[src/rtl/ad7682_seq_ctrl.sv]
// ad7682_seq_ctrl: AD7682 conversion sequencer and serial reader with a 2-frame CFG tag pipe.
// Define ADC_AVG4_EN to average 4 consecutive results per channel before strobing.
module ad7682_seq_ctrl #(
  parameter int         CLK_DIV      = 2,
  parameter int         CONV_CYCLES  = 180,
  parameter int         QUIET_CYCLES = 4,
  parameter logic [2:0] REF_SEL      = 3'b001
) (
  input  logic        clk75Mhz,
  input  logic        reset,
  input  logic        run,
  input  logic [1:0]  chan_last,
  input  logic        adc_sdo,
  output logic        adc_sdi,
  output logic        adc_clk,
  output logic        adc_cvst,
  output logic [15:0] result,
  output logic [1:0]  result_chan,
  output logic        result_valid,
  output logic        busy
);
  typedef enum logic [2:0] {IDLE, CONVERT, READ, DONE, QUIET} state_t;
  state_t state, state_n;
  logic [15:0] cnt;
  logic [3:0]  div_cnt;
  logic [5:0]  half;
  logic [15:0] sdi_sr, sdo_sr, res_n;
  logic [13:0] cfg;
  logic [1:0]  ptr, ptr_n, tag_d1, tag_d2, disc;
  logic        tick, rise, fall, conv_end, quiet_end, read_end, eligible, strobe, advance;
  assign cfg       = {1'b1, 3'b111, 1'b0, ptr, 1'b1, REF_SEL, 2'b00, 1'b1};
  assign conv_end  = cnt == 16'(CONV_CYCLES - 1);
  assign quiet_end = cnt == 16'(QUIET_CYCLES - 1);
  // READ spans 33 SCLK half-periods: odd halves are high, half 32 is the trailing low
  assign tick      = state == READ && div_cnt == 4'(CLK_DIV - 1);
  assign rise      = tick && !half[0] && !half[5];
  assign fall      = tick && half[0];
  assign read_end  = tick && half[5];
  assign eligible  = state == DONE && disc == 2'd0;
  assign ptr_n     = ptr >= chan_last ? 2'd0 : ptr + 2'd1;
  assign adc_sdi   = sdi_sr[15];
`ifdef ADC_AVG4_EN
  logic [17:0] acc, sum;
  logic [1:0]  acnt;
  assign sum     = acc + {2'b00, sdo_sr};
  assign strobe  = eligible && acnt == 2'd3;
  assign advance = strobe;
  assign res_n   = sum[17:2];
  always_ff @(posedge clk75Mhz or negedge reset) begin
    if (!reset) begin
      acc  <= '0;
      acnt <= '0;
    end else if (state == IDLE) begin
      acc  <= '0;
      acnt <= '0;
    end else if (eligible) begin
      acc  <= strobe ? '0 : sum;
      acnt <= acnt + 2'd1;
    end
  end
`else
  assign strobe  = eligible;
  assign advance = state == DONE;
  assign res_n   = sdo_sr;
`endif
  always_comb begin
    state_n = state;
    case (state)
      IDLE:    state_n = run ? CONVERT : IDLE;
      CONVERT: state_n = conv_end ? READ : CONVERT;
      READ:    state_n = read_end ? DONE : READ;
      DONE:    state_n = QUIET;
      QUIET:   state_n = quiet_end ? (run ? CONVERT : IDLE) : QUIET;
      default: state_n = IDLE;
    endcase
  end
  always_ff @(posedge clk75Mhz or negedge reset) begin
    if (!reset) begin
      state        <= IDLE;
      cnt          <= '0;
      div_cnt      <= '0;
      half         <= '0;
      sdi_sr       <= '0;
      sdo_sr       <= '0;
      ptr          <= '0;
      tag_d1       <= '0;
      tag_d2       <= '0;
      disc         <= 2'd2;
      adc_clk      <= 1'b0;
      adc_cvst     <= 1'b0;
      busy         <= 1'b0;
      result       <= '0;
      result_chan  <= '0;
      result_valid <= 1'b0;
    end else begin
      state        <= state_n;
      cnt          <= state_n != state ? '0 : cnt + 16'd1;
      div_cnt      <= state != READ || tick ? '0 : div_cnt + 4'd1;
      half         <= state != READ ? '0 : half + 6'(tick);
      adc_clk      <= rise ? 1'b1 : fall ? 1'b0 : adc_clk;
      adc_cvst     <= state_n == CONVERT;
      busy         <= state_n != IDLE;
      sdi_sr       <= state == CONVERT && conv_end ? {cfg, 2'b00} : fall ? {sdi_sr[14:0], 1'b0} : sdi_sr;
      sdo_sr       <= rise ? {sdo_sr[14:0], adc_sdo} : sdo_sr;
      result_valid <= strobe;
      if (state == IDLE && run)
        disc <= 2'd2;
      // the ADC applies a CFG two frames after it is written
      if (state == DONE) begin
        tag_d1 <= ptr;
        tag_d2 <= tag_d1;
        if (disc != 2'd0)
          disc <= disc - 2'd1;
      end
      if (advance)
        ptr <= ptr_n;
      if (strobe) begin
        result      <= res_n;
        result_chan <= tag_d2;
      end
    end
  end
endmodule

[config.mk]
export PLATFORM = ihp-sg13g2
export DESIGN_NAME = ad7682_seq_ctrl
export DESIGN_NICKNAME = d
export VERILOG_FILES = /design/src/rtl/ad7682_seq_ctrl.sv
export SDC_FILE = /design/constraint.sdc
export NUM_CORES = 1
export LEC_CHECK = 0
export BUFFER_PORTS_ARGS = -buffer_cell sg13g2_buf_2
export CAP_MARGIN = 20
export CORE_UTILIZATION = 59
export CTS_CLUSTER_SIZE = 5
export DETAILED_ROUTE_END_ITERATION = 10
export PLACE_DENSITY = 0.92
export SETUP_SLACK_MARGIN = 0.2
export SLEW_MARGIN = 20
export SYNTH_ARGS = -nofsm -noshare
export SYNTH_HDL_FRONTEND = slang
export SYNTH_SLANG_ARGS = --single-unit
[constraint.sdc]
create_clock -name clk75Mhz -period 1.53 [get_ports clk75Mhz]
set_clock_uncertainty 0.15 [all_clocks]
set_input_delay 0.306 -clock clk75Mhz [delete_from_list [all_inputs] [get_ports clk75Mhz]]
set_output_delay 0.306 -clock clk75Mhz [all_outputs]
set_load 0.03 [all_outputs]
After elaboration in Yosys (flattened, before gate mapping)
Cells that the tools add are included.
{"block": "totals", "out_inout_bits": 23, "input_bits": 6, "ff_bits": 91, "wordCells": 65}
{"block": "op_classes", "n_reduce_logical": 17, "eq_ne": 10, "addsub": 5, "magnitude_cmp": 1, "muxes": 16}
{"op": "$mux 16", "count": 3}
{"op": "$add 16x1->16 const B", "count": 1}
{"op": "$eq 16x2->1 const B", "count": 1}
{"op": "$eq 16x8->1 const B", "count": 1}
{"op": "$pmux 3 s5", "count": 1}
{"op": "$mux 2", "count": 5}
{"op": "$logic_and 1x1->1", "count": 8}
{"op": "$add 6x1->6", "count": 1}
{"op": "$eq 3x1->1 const B", "count": 2}
{"op": "$eq 3x2->1 const B", "count": 2}
{"op": "$mux 6", "count": 1}
{"op": "$reduce_bool 2->1", "count": 3}
{"op": "$add 4x1->4 const B", "count": 1}
{"op": "$eq 4x1->1 const B", "count": 1}
{"op": "$mux 1", "count": 4}
{"op": "$mux 4", "count": 1}
{"op": "$eq 3x3->1 const B", "count": 1}
{"op": "$logic_not 3->1", "count": 1}
{"op": "$mux 3", "count": 1}
{"op": "$ne 3x2->1 const B", "count": 1}
{"op": "$ne 3x3->1", "count": 1}
{"op": "$reduce_bool 3->1", "count": 1}
{"op": "$add 2x1->2 const B", "count": 1}
{"op": "$ge 2x2->1", "count": 1}
{"op": "4 further kinds", "count": 5}

Longest topological paths before layout
Gate-level depths: netlist of the first run.
{"block": "logic_depth", "ltp_word": 7, "mapped_depth": 8, "depth_no_buf": 5}

Worst setup path before layout of the first run
No wires, ideal clock.
{"block": "synth_path", "path_kind": "register -> register", "start": "register state[2]", "end": "register result[10]", "t_required_ns": 1.258, "setup_ns": 0.122, "n_path_buf": 4, "period_less_slack_ns": 1.344, "path_stages_with_launch": 9, "slack_ns": 0.186, "arrival_ns": 1.071, "path_cell_list": "dfrbpq_1 > buf_8 > nand2b_2 > or2_1 > buf_4 > nor3_1 > buf_2 > buf_8 > mux2_1"}
{"block": "synth_via", "elab_chain_len": 2}
{"item": "start: declaration", "line_no": "23", "rtl": "state_t state, state_n;"}
{"item": "start signal: assignment", "line_no": "96", "rtl": "state <= state_n;"}
{"item": "$eq 3x2->1", "line_no": "39", "rtl": "assign eligible = state == DONE && disc == 2'd0;"}
{"item": "$logic_and 1x1->1", "line_no": "39"}
{"item": "net eligible", "line_no": "30", "rtl": "logic tick, rise, fall, conv_end, quiet_end, read_end, eligible, strobe, advance;"}
{"item": "end signal: assignment", "line_no": "118", "rtl": "result <= res_n;"}
{"item": "end: declaration", "line_no": "17", "rtl": "output logic [15:0] result,"}
The timed path passes the listed nets, and every way through them passes these cells.
A chain may end at the register's enable or synchronous reset.

Final worst setup path of the first run
{"block": "layout_path", "start": "register state[2]", "end": "register half[4]"}
{"block": "layout_via", "elab_chain_len": 4, "elab_cells_between_ends": 5, "cone_classes": "add/sub (1); eq/ne (2); mux (1); reduce/logical (1)"}
{"item": "$eq 3x2->1", "line_no": "35", "rtl": "assign tick = state == READ && div_cnt == 4'(CLK_DIV - 1);"}
{"item": "$logic_and 1x1->1", "line_no": "35"}
{"item": "$add 6x1->6", "line_no": "99", "rtl": "half <= state != READ ? '0 : half + 6'(tick);"}
{"item": "$mux 6 *", "line_no": "99"}
{"item": "end signal: assignment", "line_no": "99"}
{"item": "end: declaration", "line_no": "26", "rtl": "logic [5:0] half;"}
Every way passes the cells marked *; elsewhere a longest branch is shown, timed or not.

==> flow_summary.rst, run 1 <==
.. list-table::
   :header-rows: 1

   * - Metric
     - Value
   * - Largest stage delay on the critical path
     - 0.24 ns
   * - Root buffer selected by CTS
     - sg13g2_buf_4
   * - Routed Metal3 length
     - between 4 and 5 mm
   * - Commonest cells after routing, fill and taps aside
     - 78 x sg13g2_dfrbpq_1, 38 x sg13g2_mux2_1, 38 x sg13g2_buf_2, 36 x sg13g2_buf_1, 29 x sg13g2_nand2_1
   * - Vias per std cell
     - 6.66
   * - Metal4 wire length
     - 981 um
   * - Number of buffers on the longest clock path
     - 2
   * - Setup TNS
     - 0 ns
   * - Synth Flop Type
     - sg13g2_dfrbpq_1
   * - Top Ports
     - 29
   * - Fraction of synthesized cell area taken by the top area cell type
     - 61.1%
   * - Crit path kind
     - reg -> reg
   * - Post-DP HPWL
     - 7.18 mm
   * - Share of final-layout standard cells stronger than drive strength 1
     - 28.5%
   * - Max-capacitance violation count
     - 0
   * - Syn Inst Count
     - ~330
   * - Outcome
     - finished with violations
   * - Horizontal die dimension
     - ~140 um
   * - Syn avg cell area
     - between 20 and 25 sq um
   * - Hold Fails Final Rpt
     - 0
   * - Power density normalized to cell area
     - around 550 mW/mm^2
   * - Number of synthesis warnings
     - 1
   * - Detailed-routing iteration count for the pre-antenna-repair pass
     - 5
   * - Nature of the critical path endpoint
     - flip-flop
   * - Violated checks
     - max-fanout violations
   * - Antenna violations before repair
     - 0
   * - Maximum number of pins on one net before global-route repair
     - 17
   * - Fmax achieved
     - 0.708 GHz
   * - Pins over their fanout limit
     - 1
   * - Worst path cell trace
     - nand2b_2, nor4_2, buf_2, nand4_1, xor2_1, nor2_1
   * - Maximum VDD drop
     - between 6 and 7 mV
   * - Internal reg-to-reg setup slack
     - ~0.12 ns
   * - Final Cycle Share
     - between 90 and 100%
   * - Cell variety after synth
     - 33
   * - Sequential share of the synthesized area
     - about 61%
   * - RSZ-0062 raised after global routing
     - true
   * - Last weighted congestion value of the routability-driven placer
     - about 0.48
   * - Ant. Diodes
     - 0
   * - Placement Rows
     - 28
   * - Wl on Metal2
     - about 6.2 mm
   * - Leak Pwr
     - between 200 and 300 nW
   * - Congestion Overflow GR
     - 0
   * - Final antenna-violating net count
     - 0
   * - Data arrival, critical path
     - between 1 and 1.5 ns
   * - Number of H-tree branching levels
     - 4
   * - Total wirelength of the detailed-routed design
     - ~12 mm
   * - Floorplan Core Area
     - roughly 0.012 sq mm
   * - Kind of start point of the critical path
     - flip-flop
   * - TritonCTS clock tree
     - built
   * - Category of cells accounting for the largest share of critical-path delay
     - simple AND/OR/NAND/NOR gates
   * - Path category of the worst min-delay check
     - in -> reg
   * - Synth Register Bits
     - around 90
   * - Cts bufs inserted
     - 17
   * - Synth-to-Final Area Change
     - 15.9%
   * - Synthesized net count
     - roughly 330
   * - Most frequent standard cell in the layout excluding fill and tap cells
     - sg13g2_dfrbpq_1
   * - Relative slew margins
     - 90.5%
   * - Final Max Slew Viols
     - 0
   * - GRT Total Usage
     - under 10%
   * - PnR Total Power
     - ~4.5 mW
   * - Initial core utilization
     - between 60% and 70%
   * - Total via count after detailed routing
     - 2,823
   * - Total Die Area
     - 0.0210 sq mm
   * - Routed wire per std cell
     - roughly 28 um
   * - IO buf count
     - 28
   * - Library cell with the largest summed area after synthesis
     - sg13g2_dfrbpq_1
   * - Critical Path RT
     - between 1.5 and 2 ns
   * - Combined area of all synthesized cells
     - just over 0.007 sq mm
   * - Tap cell instance count
     - 0
   * - Number of global-route vias before repair
     - ~2,700
   * - Buf+Inv Stages, Crit Path
     - 1
   * - Final critical delay including setup and external delays
     - roughly 1.4 ns
   * - Clock transition time at the flip-flop clock pins of the worst setup and hold paths
     - 0.03 ns
   * - Wire length of the first global-routing pass
     - between 15 and 20 mm
   * - Worst path slowest cell
     - sg13g2_nor4_2
   * - Final setup violation count
     - 0
   * - Clock Sinks
     - 89
   * - Height of the die
     - around 140 um
   * - Least-Margin Pin Slew
     - around 0.24 ns
   * - CP Max Fanout
     - 4
   * - Cells taking the most area after synthesis
     - sg13g2_dfrbpq_1 61%, sg13g2_mux2_1 9.7%, sg13g2_nand2_1 3.6%
   * - Number of nets in the finished design
     - around 430
   * - Worst skew pair latency
     - about 0.33 ns
   * - Total DRC errors in the routed layout
     - 0
   * - Drt first-iter violations
     - around 140
-- routing by layer --
| layer | track usage (%) | vias to the layer above | part of all wire [%] |
|---|---|---|---|
| Metal1 | - | 1379 | - |
| Metal2 | 18.9 | 1288 | 52 |
| Metal3 | 10.3 | 152 | 40 |
| Metal4 | 0.349 | 4 | 8.2 |
| Metal5 | 0 | - | 0.092 |
-- cells in the mapped netlist, types with 4 or more instances --
master,number
sg13g2_a22oi_1,4
sg13g2_o21ai_1,12
sg13g2_nand2_1,35
sg13g2_and2_1,6
sg13g2_nand4_1,9
sg13g2_nor3_1,5
sg13g2_nor2_1,25
sg13g2_xor2_1,17
sg13g2_inv_1,7
sg13g2_dfrbpq_1,89
sg13g2_buf_8,5
sg13g2_nand2b_1,4
sg13g2_xnor2_1,7
sg13g2_mux2_1,38
sg13g2_nand3_1,14
sg13g2_nor2_2,11
sg13g2_a21oi_1,9
sg13g2_or2_1,4
-- registers in the layout, summed over array words and instances, names as in the netlist, 2 cells and up --
register,flops
result_chan,2
div_cnt,4
res_n,16
result,16
disc,2
half,6
cnt,16
sdi_sr,14
ptr,2
tag_d1,2
state,3
tag_d2,2
-- power by group --
group | internal, mW | switching (mW)
clock | 0.802 | 0.577
sequential | 3.11 | 0.000582
combinational | 0.0160 | 0.0378
-- final cells by class --
| class | instances | area, sq um |
|---|---|---|
| inverters | 7 | 39.9 |
| repair buffers | 87 | 858 |
| multi-input cells | 217 | 2560 |
| flip-flops and latches | 89 | 4380 |
| clock buffers | 17 | 392 |
| clock inverters | 7 | 38.1 |
| fillers | 435 | 3310 |
-- through the flow --
stage | utilization (%) | hold slack (ns) | setup slack, ns | std cells | area, sq um
3_3_place_gp | 64.0 | 0.129 | 0.172 | 375 | 7410
4_1_cts | 68.6 | 0.00503 | 0.201 | 405 | 7950
5_1_grt | 71.4 | -0.00873 | 0.0787 | 424 | 8270
6_report | 71.4 | 0.0200 | 0.118 | 424 | 8270
3_5_place_dp | 64.0 | 0.140 | 0.120 | 375 | 7410
2_1_floorplan | - | 0.121 | 0.208 | 327 | 7140
-- what timing repair did --
action | CTS | global route
pin swaps | 5 | 22
gates resized for setup | 13 | 39
setup endpoints to repair | 60 | 69
endpoints found under the hold margin | 0 | 0
hold buffers | 0 | 0
setup buffers | 6 | 19
-- worst paths after layout --
path | endpoint | depth (start not counted) | startpoint
setup / recovery | half[4]$_DFF_PN0_ | 6 | state[2]$_DFF_PN0_
hold / removal | res_n[0]$_DFFE_PN0P_ | 2 | adc_sdo
setup reg to reg | half[4]$_DFF_PN0_ | 6 | state[2]$_DFF_PN0_
hold reg to reg | sdi_sr[3]$_DFFE_PN0P_ | 2 | sdi_sr[2]$_DFFE_PN0P_
max in group asynchronous | cnt[9]$_DFF_PN0_ | 3 | reset
min in group asynchronous | half[1]$_DFF_PN0_ | 1 | reset
-- cell families (layout without fill, tap and decap cells) --
kind of cell / count (synthesis) / count (layout) / synth area share [%]
AND/OR/NAND/NOR: 127 / 127 / 16.0
flip-flops: 89 / 89 / 61.1
multiplexers: 38 / 38 / 9.66
AO/OA/AOI/OAI: 28 / 28 / 3.81
XOR/XNOR: 24 / 24 / 4.88
buffers and inverters: 21 / 118 / 4.55
No activity file was read; power rests on OpenSTA's default activity.
==> inputs of run 2 (changes only) <==
- CTS_BUF_LIST: not set -> sg13g2_buf_4 sg13g2_buf_8 sg13g2_buf_16
==> run 2 against run 1 <==
The run still ends with max-fanout violations unresolved. Cell count increased by 4.0%. Sequential power is essentially flat. Worst hold slack gained 0.11 ns. Critical path depth grew 1. Sequential share of layout area is 2.8 points lower. Global-route usage is 0.64 points higher. Sequential cell count did not move. Via count increased by 4.4%. Critical endpoint is now sdi_sr[13]$_DFFE_PN0P_. Highest routed layer unchanged.
==> flow_summary.rst, run 2 (synthesis gave the netlist of run 1 again) <==
.. list-table::
   :header-rows: 1

   * - Metric
     - Value
   * - Outcome
     - finished with violations
   * - Violated checks
     - max-fanout violations
   * - Synth-to-Final Area Change
     - 22.4%
   * - Horizontal die dimension
     - between 100 and 150 um
   * - Worst path cell trace
     - nand3_1, buf_1, or4_1, buf_1, or2_2, buf_2, nand3_1
   * - Critical Path RT
     - approximately 1.7 ns
   * - Register share of total power
     - around 56%
   * - Hold Fails Final Rpt
     - 0
   * - Category of cells accounting for the largest share of critical-path delay
     - simple AND/OR/NAND/NOR gates
   * - Share of final-layout standard cells stronger than drive strength 1
     - between 20% and 30%
   * - Nature of the critical path endpoint
     - flip-flop
   * - Cts bufs inserted
     - 17
   * - Number of global-route vias before repair
     - approximately 2,800
   * - Metal4 wire length
     - 804 um
   * - GRT Total Usage
     - just under 8%
   * - Post-DP HPWL
     - approximately 7 mm
   * - Clock Sinks
     - between 80 and 90
   * - Total via count after detailed routing
     - between 2,000 and 3,000
   * - Final critical delay including setup and external delays
     - ~1.4 ns
   * - Number of cells in the finished layout apart from fillers
     - 441
   * - Number of nets in the finished design
     - around 440
   * - Wire length of the first global-routing pass
     - 18.5 mm
   * - Vias per std cell
     - 6.68
   * - Path category of the worst min-delay check
     - reg -> reg
   * - Logic gate share of total power
     - between 1 and 1.5%
   * - Worst skew pair latency
     - about 0.46 ns
   * - Floorplan Core Area
     - about 0.012 sq mm
   * - Detailed-routing iteration count for the pre-antenna-repair pass
     - 4
   * - Height of the die
     - approximately 140 um
   * - Wl on Metal2
     - about 7.5 mm
   * - Final Max Slew Viols
     - 0
   * - TritonCTS clock tree
     - built
   * - Clock network fraction of total power
     - between 40% and 50%
   * - Setup TNS
     - 0 ns
   * - Congestion Overflow GR
     - 0
   * - Most frequent standard cell in the layout excluding fill and tap cells
     - sg13g2_dfrbpq_1
   * - CP Max Fanout
     - 8
   * - Maximum number of pins on one net before global-route repair
     - 17
   * - Ant. Diodes
     - 0
   * - Int Power
     - approximately 4.7 mW
   * - Clock transition time at the flip-flop clock pins of the worst setup and hold paths
     - 0.04 ns
   * - IO buf count
     - 28
   * - Routed Metal3 length
     - about 5.3 mm
   * - Top Ports
     - 29
   * - Routed wire per std cell
     - 30.8 um
   * - Number of buffers on the longest clock path
     - 2
   * - RSZ-0062 raised after global routing
     - true
   * - Total Die Area
     - 0.0210 sq mm
   * - Relative slew margins
     - between 80% and 90%
   * - Commonest cells after routing, fill and taps aside
     - 77 x sg13g2_dfrbpq_1, 49 x sg13g2_buf_1, 38 x sg13g2_mux2_1, 37 x sg13g2_buf_2, 33 x sg13g2_nand2_1
   * - Final Cycle Share
     - roughly 94%
   * - Root buffer selected by CTS
     - sg13g2_buf_4
   * - Number of H-tree branching levels
     - 4
   * - Crit path kind
     - reg -> reg
   * - Final setup violation count
     - 0
   * - Pins over their fanout limit
     - 1
   * - Kind of start point of the critical path
     - flip-flop
   * - Net switching power
     - between 0.7 and 0.8 mW
   * - Largest stage delay on the critical path
     - between 0.2 and 0.25 ns
   * - Drt first-iter violations
     - 225
   * - PnR Total Power
     - around 5.5 mW
   * - Antenna violations before repair
     - 0
   * - Count of fill cells added during filler insertion
     - between 300 and 400
   * - Least-Margin Pin Slew
     - 0.330 ns
   * - Maximum VDD drop
     - 5.03 mV
   * - Instance count after placement with tap cells included
     - 375
   * - Fmax achieved
     - about 0.69 GHz
   * - Leak Pwr
     - between 200 and 300 nW
   * - Area taken by flip-flops and latches
     - ~0.0044 sq mm
   * - Total wirelength of the detailed-routed design
     - around 14 mm
   * - Final antenna-violating net count
     - 0
   * - Tap cell instance count
     - 0
   * - Total DRC errors in the routed layout
     - 0
   * - Area of the multi-input gates
     - 0.00251 sq mm
   * - Initial core utilization
     - between 60% and 70%
   * - Switching power as a share of total power
     - around 14%
   * - Highest Signal Layer
     - Metal5
   * - Power density normalized to cell area
     - ~630 mW/mm^2
   * - Worst path slowest cell
     - sg13g2_dfrbpq_1
   * - Max-capacitance violation count
     - 0
   * - Last weighted congestion value of the routability-driven placer
     - 0.485
   * - Data arrival, critical path
     - roughly 1.6 ns
   * - Buf+Inv Stages, Crit Path
     - 3
   * - Placement Rows
     - 28
run 2: cell count changes in the layout (fill, tap and decap cells not counted), sizes merged:
| cell | change |
|---|---|
| dlygate4sd3 | +5 |
| buf | +12 |
run 2: per-stage QoR:
step / hold WS, ns / area, sq um / utilization, % / worst slack (ns)
final: 0.131 / 8740 / 75.5 / 0.0911
after CTS: 0.141 / 8430 / 72.8 / 0.201
after detailed placement: 0.140 / 7410 / 64.0 / 0.120
after global placement: 0.129 / 7410 / 64.0 / 0.172
after floorplan: 0.121 / 7140 / - / 0.208
after global routing: 0.139 / 8740 / 75.5 / 0.0126
run 2: final timing paths:
path	from	end	slack, ns	cells after the start
min in group asynchronous	reset	sdi_sr[11]$_DFFE_PN0P_	0.32	2
min	cnt[0]$_DFF_PN0_	cnt[0]$_DFF_PN0_	0.13	1
max	cnt[7]$_DFF_PN0_	sdi_sr[13]$_DFFE_PN0P_	0.09	7
min reg2reg	cnt[0]$_DFF_PN0_	cnt[0]$_DFF_PN0_	0.13	1
max reg2reg	cnt[7]$_DFF_PN0_	sdi_sr[13]$_DFFE_PN0P_	0.09	7
max in group asynchronous	reset	res_n[1]$_DFFE_PN0P_	0.51	4
run 2: power groups by stage:
| stage | Sequential [mW] | Clock [mW] | Combinational [mW] |
|---|---|---|---|
| 6_report | 3.11 | 2.33 | 0.0626 |
| 5_1_grt | 3.11 | 2.44 | 0.0678 |
| 4_1_cts | 3.11 | 2.34 | 0.0613 |
| 3_5_place_dp | 3.14 | 0 | 0.0527 |
| 3_3_place_gp | 3.14 | 0 | 0.0504 |
| 2_1_floorplan | 3.15 | 0 | 0.00427 |
run 2: metal layers:
metal	up-vias	track usage, %
Metal4	4	0.436
Metal2	1403	21.2
Metal5	-	0
Metal1	1414	-
Metal3	125	10.7
run 2: area by class of cell:
type / count / area share, %
flip-flops and latches: 89 / 50.1
multi-input cells: 217 / 28.8
repair buffers: 104 / 11.7
clock buffers: 17 / 8.47
clock inverters: 7 / 0.436
inverters: 7 / 0.457
run 2: timing repair:
item                                    4_1_cts  5_1_grt
hold endpoints to repair                      7        0
endpoints found under the setup margin       63       69
gates resized for setup                      13       31
hold buffers                                  5        0
pin swaps                                     5       26
cloned                                        0        0
setup buffers                                13       24
==> inputs of run 3 (changes only) <==
- REMOVE_ABC_BUFFERS: not set -> 1
==> run 3 against run 2 <==
Register-to-register slack better by 0.03 ns. The flow still finishes with violations (max-fanout violations). Critical path depth stayed put. Worst hold slack better by 0.010 ns. Power is 0.31% lower. Via count is 0.64% lower. Global-route usage is 0.14 points higher. Sequential cell count stayed put. Largest cell class unchanged. Sequential power hardly changed. Cell count is 2.7% lower. Non-clock buffer count is 12 lower.
==> flow_summary.rst, run 3 (synthesis gave the netlist of run 1 again) <==
.. list-table::
   :header-rows: 1

   * - Metric
     - Value
   * - Path category of the worst min-delay check
     - reg -> reg
   * - Number of H-tree branching levels
     - 4
   * - Last weighted congestion value of the routability-driven placer
     - 0.473
   * - Crit path kind
     - reg -> reg
   * - Number of nets in the finished design
     - 430
   * - GRT Total Usage
     - 7.88%
   * - TritonCTS clock tree
     - built
   * - First element of the critical path
     - cnt[4]$_DFF_PN0_
   * - Placement Rows
     - 28
   * - Switching power as a share of total power
     - 13.7%
   * - Number of global-route vias before repair
     - around 2,800
   * - Setup TNS
     - 0 ns
   * - Final critical delay including setup and external delays
     - around 1.4 ns
   * - Data arrival, critical path
     - ~1.6 ns
   * - Kind of start point of the critical path
     - flip-flop
   * - Number of buffers on the longest clock path
     - 2
   * - Congestion Overflow GR
     - 0
   * - Most frequent standard cell in the layout excluding fill and tap cells
     - sg13g2_dfrbpq_1
   * - Worst skew pair latency
     - 0.46 ns
   * - Max-capacitance violation count
     - 0
   * - Final Max Slew Viols
     - 0
   * - Fmax achieved
     - between 0.7 and 0.8 GHz
   * - Number of cells in the finished layout apart from fillers
     - 429
   * - Total Die Area
     - 0.0210 sq mm
   * - Worst path slowest cell
     - sg13g2_dfrbpq_1
   * - Worst-case setup margin in the final layout
     - around 0.12 ns
   * - Critical Path RT
     - approximately 1.7 ns
   * - Commonest cells after routing, fill and taps aside
     - 79 x sg13g2_dfrbpq_1, 38 x sg13g2_mux2_1, 37 x sg13g2_buf_2, 37 x sg13g2_buf_1, 31 x sg13g2_nand2_1
   * - Total DRC errors in the routed layout
     - 0
   * - Final setup violation count
     - 0
   * - Logic gate share of total power
     - 1.1%
   * - Height of the die
     - approximately 140 um
   * - Horizontal die dimension
     - 145 um
   * - Power density normalized to cell area
     - around 630 mW/mm^2
   * - Int Power
     - 4.74 mW
   * - Worst hold path startpoint
     - div_cnt[0]$_DFF_PN0_
   * - Total wirelength of the detailed-routed design
     - ~14 mm
   * - Antenna violations before repair
     - 0
   * - Synth-to-Final Area Change
     - 21.8%
   * - Depth of the worst register-to-register path
     - 7
   * - Worst setup timing slack at the placement stage
     - ~0.13 ns
   * - R2r endpoint
     - cnt[12]$_DFF_PN0_
   * - Final Cycle Share
     - 92.1%
   * - Violated checks
     - max-fanout violations
   * - Total via count after detailed routing
     - 2,927
   * - Cts bufs inserted
     - 17
   * - Top Ports
     - 29
   * - Vias per std cell
     - 6.82
   * - Largest stage delay on the critical path
     - ~0.24 ns
   * - Drt first-iter violations
     - 382
   * - Initial core utilization
     - about three fifths
   * - Net switching power
     - approximately 0.75 mW
   * - Instance count after placement with tap cells included
     - approximately 380
   * - Final antenna-violating net count
     - 0
   * - CP Max Fanout
     - 7
   * - Hold Fails Final Rpt
     - 0
   * - Least-Margin Pin Slew
     - 0.327 ns
   * - Relative slew margins
     - around 87%
   * - Crit Reg-Reg Startpoint
     - cnt[4]$_DFF_PN0_
   * - Internal reg-to-reg setup slack
     - between 0.1 and 0.15 ns
   * - Outcome
     - finished with violations
   * - Worst path cell trace
     - nand3_1, buf_1, nor3_2, buf_8, nand4_1, xor2_1, nor2_2
   * - Detailed-routing iteration count for the pre-antenna-repair pass
     - 5
   * - Ant. Diodes
     - 0
   * - Clock transition time at the flip-flop clock pins of the worst setup and hold paths
     - ~0.04 ns
   * - Routed wire per std cell
     - 32.4 um
   * - Nature of the critical path endpoint
     - flip-flop
   * - Post-route worst hold slack
     - between 0.1 and 0.15 ns
   * - Wire length of the first global-routing pass
     - roughly 19 mm
   * - Register share of total power
     - a little under three fifths
   * - IO buf count
     - 28
   * - Maximum number of pins on one net before global-route repair
     - 17
   * - End of the critical path
     - cnt[12]$_DFF_PN0_
   * - Pins over their fanout limit
     - 1
   * - RSZ-0062 raised after global routing
     - true
   * - Floorplan Core Area
     - approximately 0.012 sq mm
   * - Root buffer selected by CTS
     - sg13g2_buf_4
   * - Clock network fraction of total power
     - 42.2%
   * - Maximum VDD drop
     - 6.43 mV
   * - Share of final-layout standard cells stronger than drive strength 1
     - between 20% and 30%
   * - Leak Pwr
     - 266 nW
   * - Clock Sinks
     - about 90
   * - PnR Total Power
     - about 5.5 mW
   * - Post-DP HPWL
     - around 7.6 mm
   * - Tap cell instance count
     - 0
==> run 3: metrics by stage <==
step	area, sq um	util [%]
final	8690	75.1
after global routing	8690	75.1
after CTS	8400	72.5
after detailed placement	7420	64.1
after global placement	7420	64.1
after floorplan	6850	-
==> run 3: power groups by stage <==
stage	registers [mW]	logic, mW	clock network [mW]
detailed placement	3.14	0.0507	0
global route	3.11	0.0668	2.43
CTS	3.11	0.0597	2.33
global placement	3.14	0.0484	0
floorplan	3.15	0.00426	0
finish	3.11	0.0610	2.32
==> run 3: what timing repair did <==
item / CTS / global route
pin swaps: 4 / 23
setup endpoints to repair: 65 / 77
hold buffers: 5 / 0
hold endpoints to repair: 5 / 0
setup buffers: 9 / 12
gates resized for setup: 8 / 44
==> run 3: how the worst min path moves through the flow <==
stage,endpoint,slack [ns],depth (start not counted)
after floorplan,sdi_sr[9]$_DFFE_PN0P_,0.12,2
after global placement,sdi_sr[4]$_DFFE_PN0P_,0.13,2
after detailed placement,sdi_sr[3]$_DFFE_PN0P_,0.14,2
after CTS,cnt[0]$_DFF_PN0_,0.16,1
after global routing,div_cnt[0]$_DFF_PN0_,0.15,1
final,div_cnt[0]$_DFF_PN0_,0.14,1
==> run 3: critical path, delay by kind of cell, from the launching register on <==
family	cells	cell delay (ns)
and+or+nand+nor	4	0.51
buffers and inverters	2	0.25
DFF	1	0.24
xor gates and xnor gates	1	0.15
==> run 3: layout make-up <==
cell class                 count  area, sq um
sequential                    89         4380
fill                         391         2890
multi-input combinational    217         2560
timing repair buffer          92          938
clock buffer                  17          740
clock inverter                 7         38.1
inverter                       7         38.1
==> run 3: metal layers <==
metal	vias up	track usage, %	routed length (um)
Metal1	1383	-	-
Metal2	1387	22.5	7670
Metal3	155	10.2	4930
Metal4	2	0.393	1300
Metal5	-	0	1
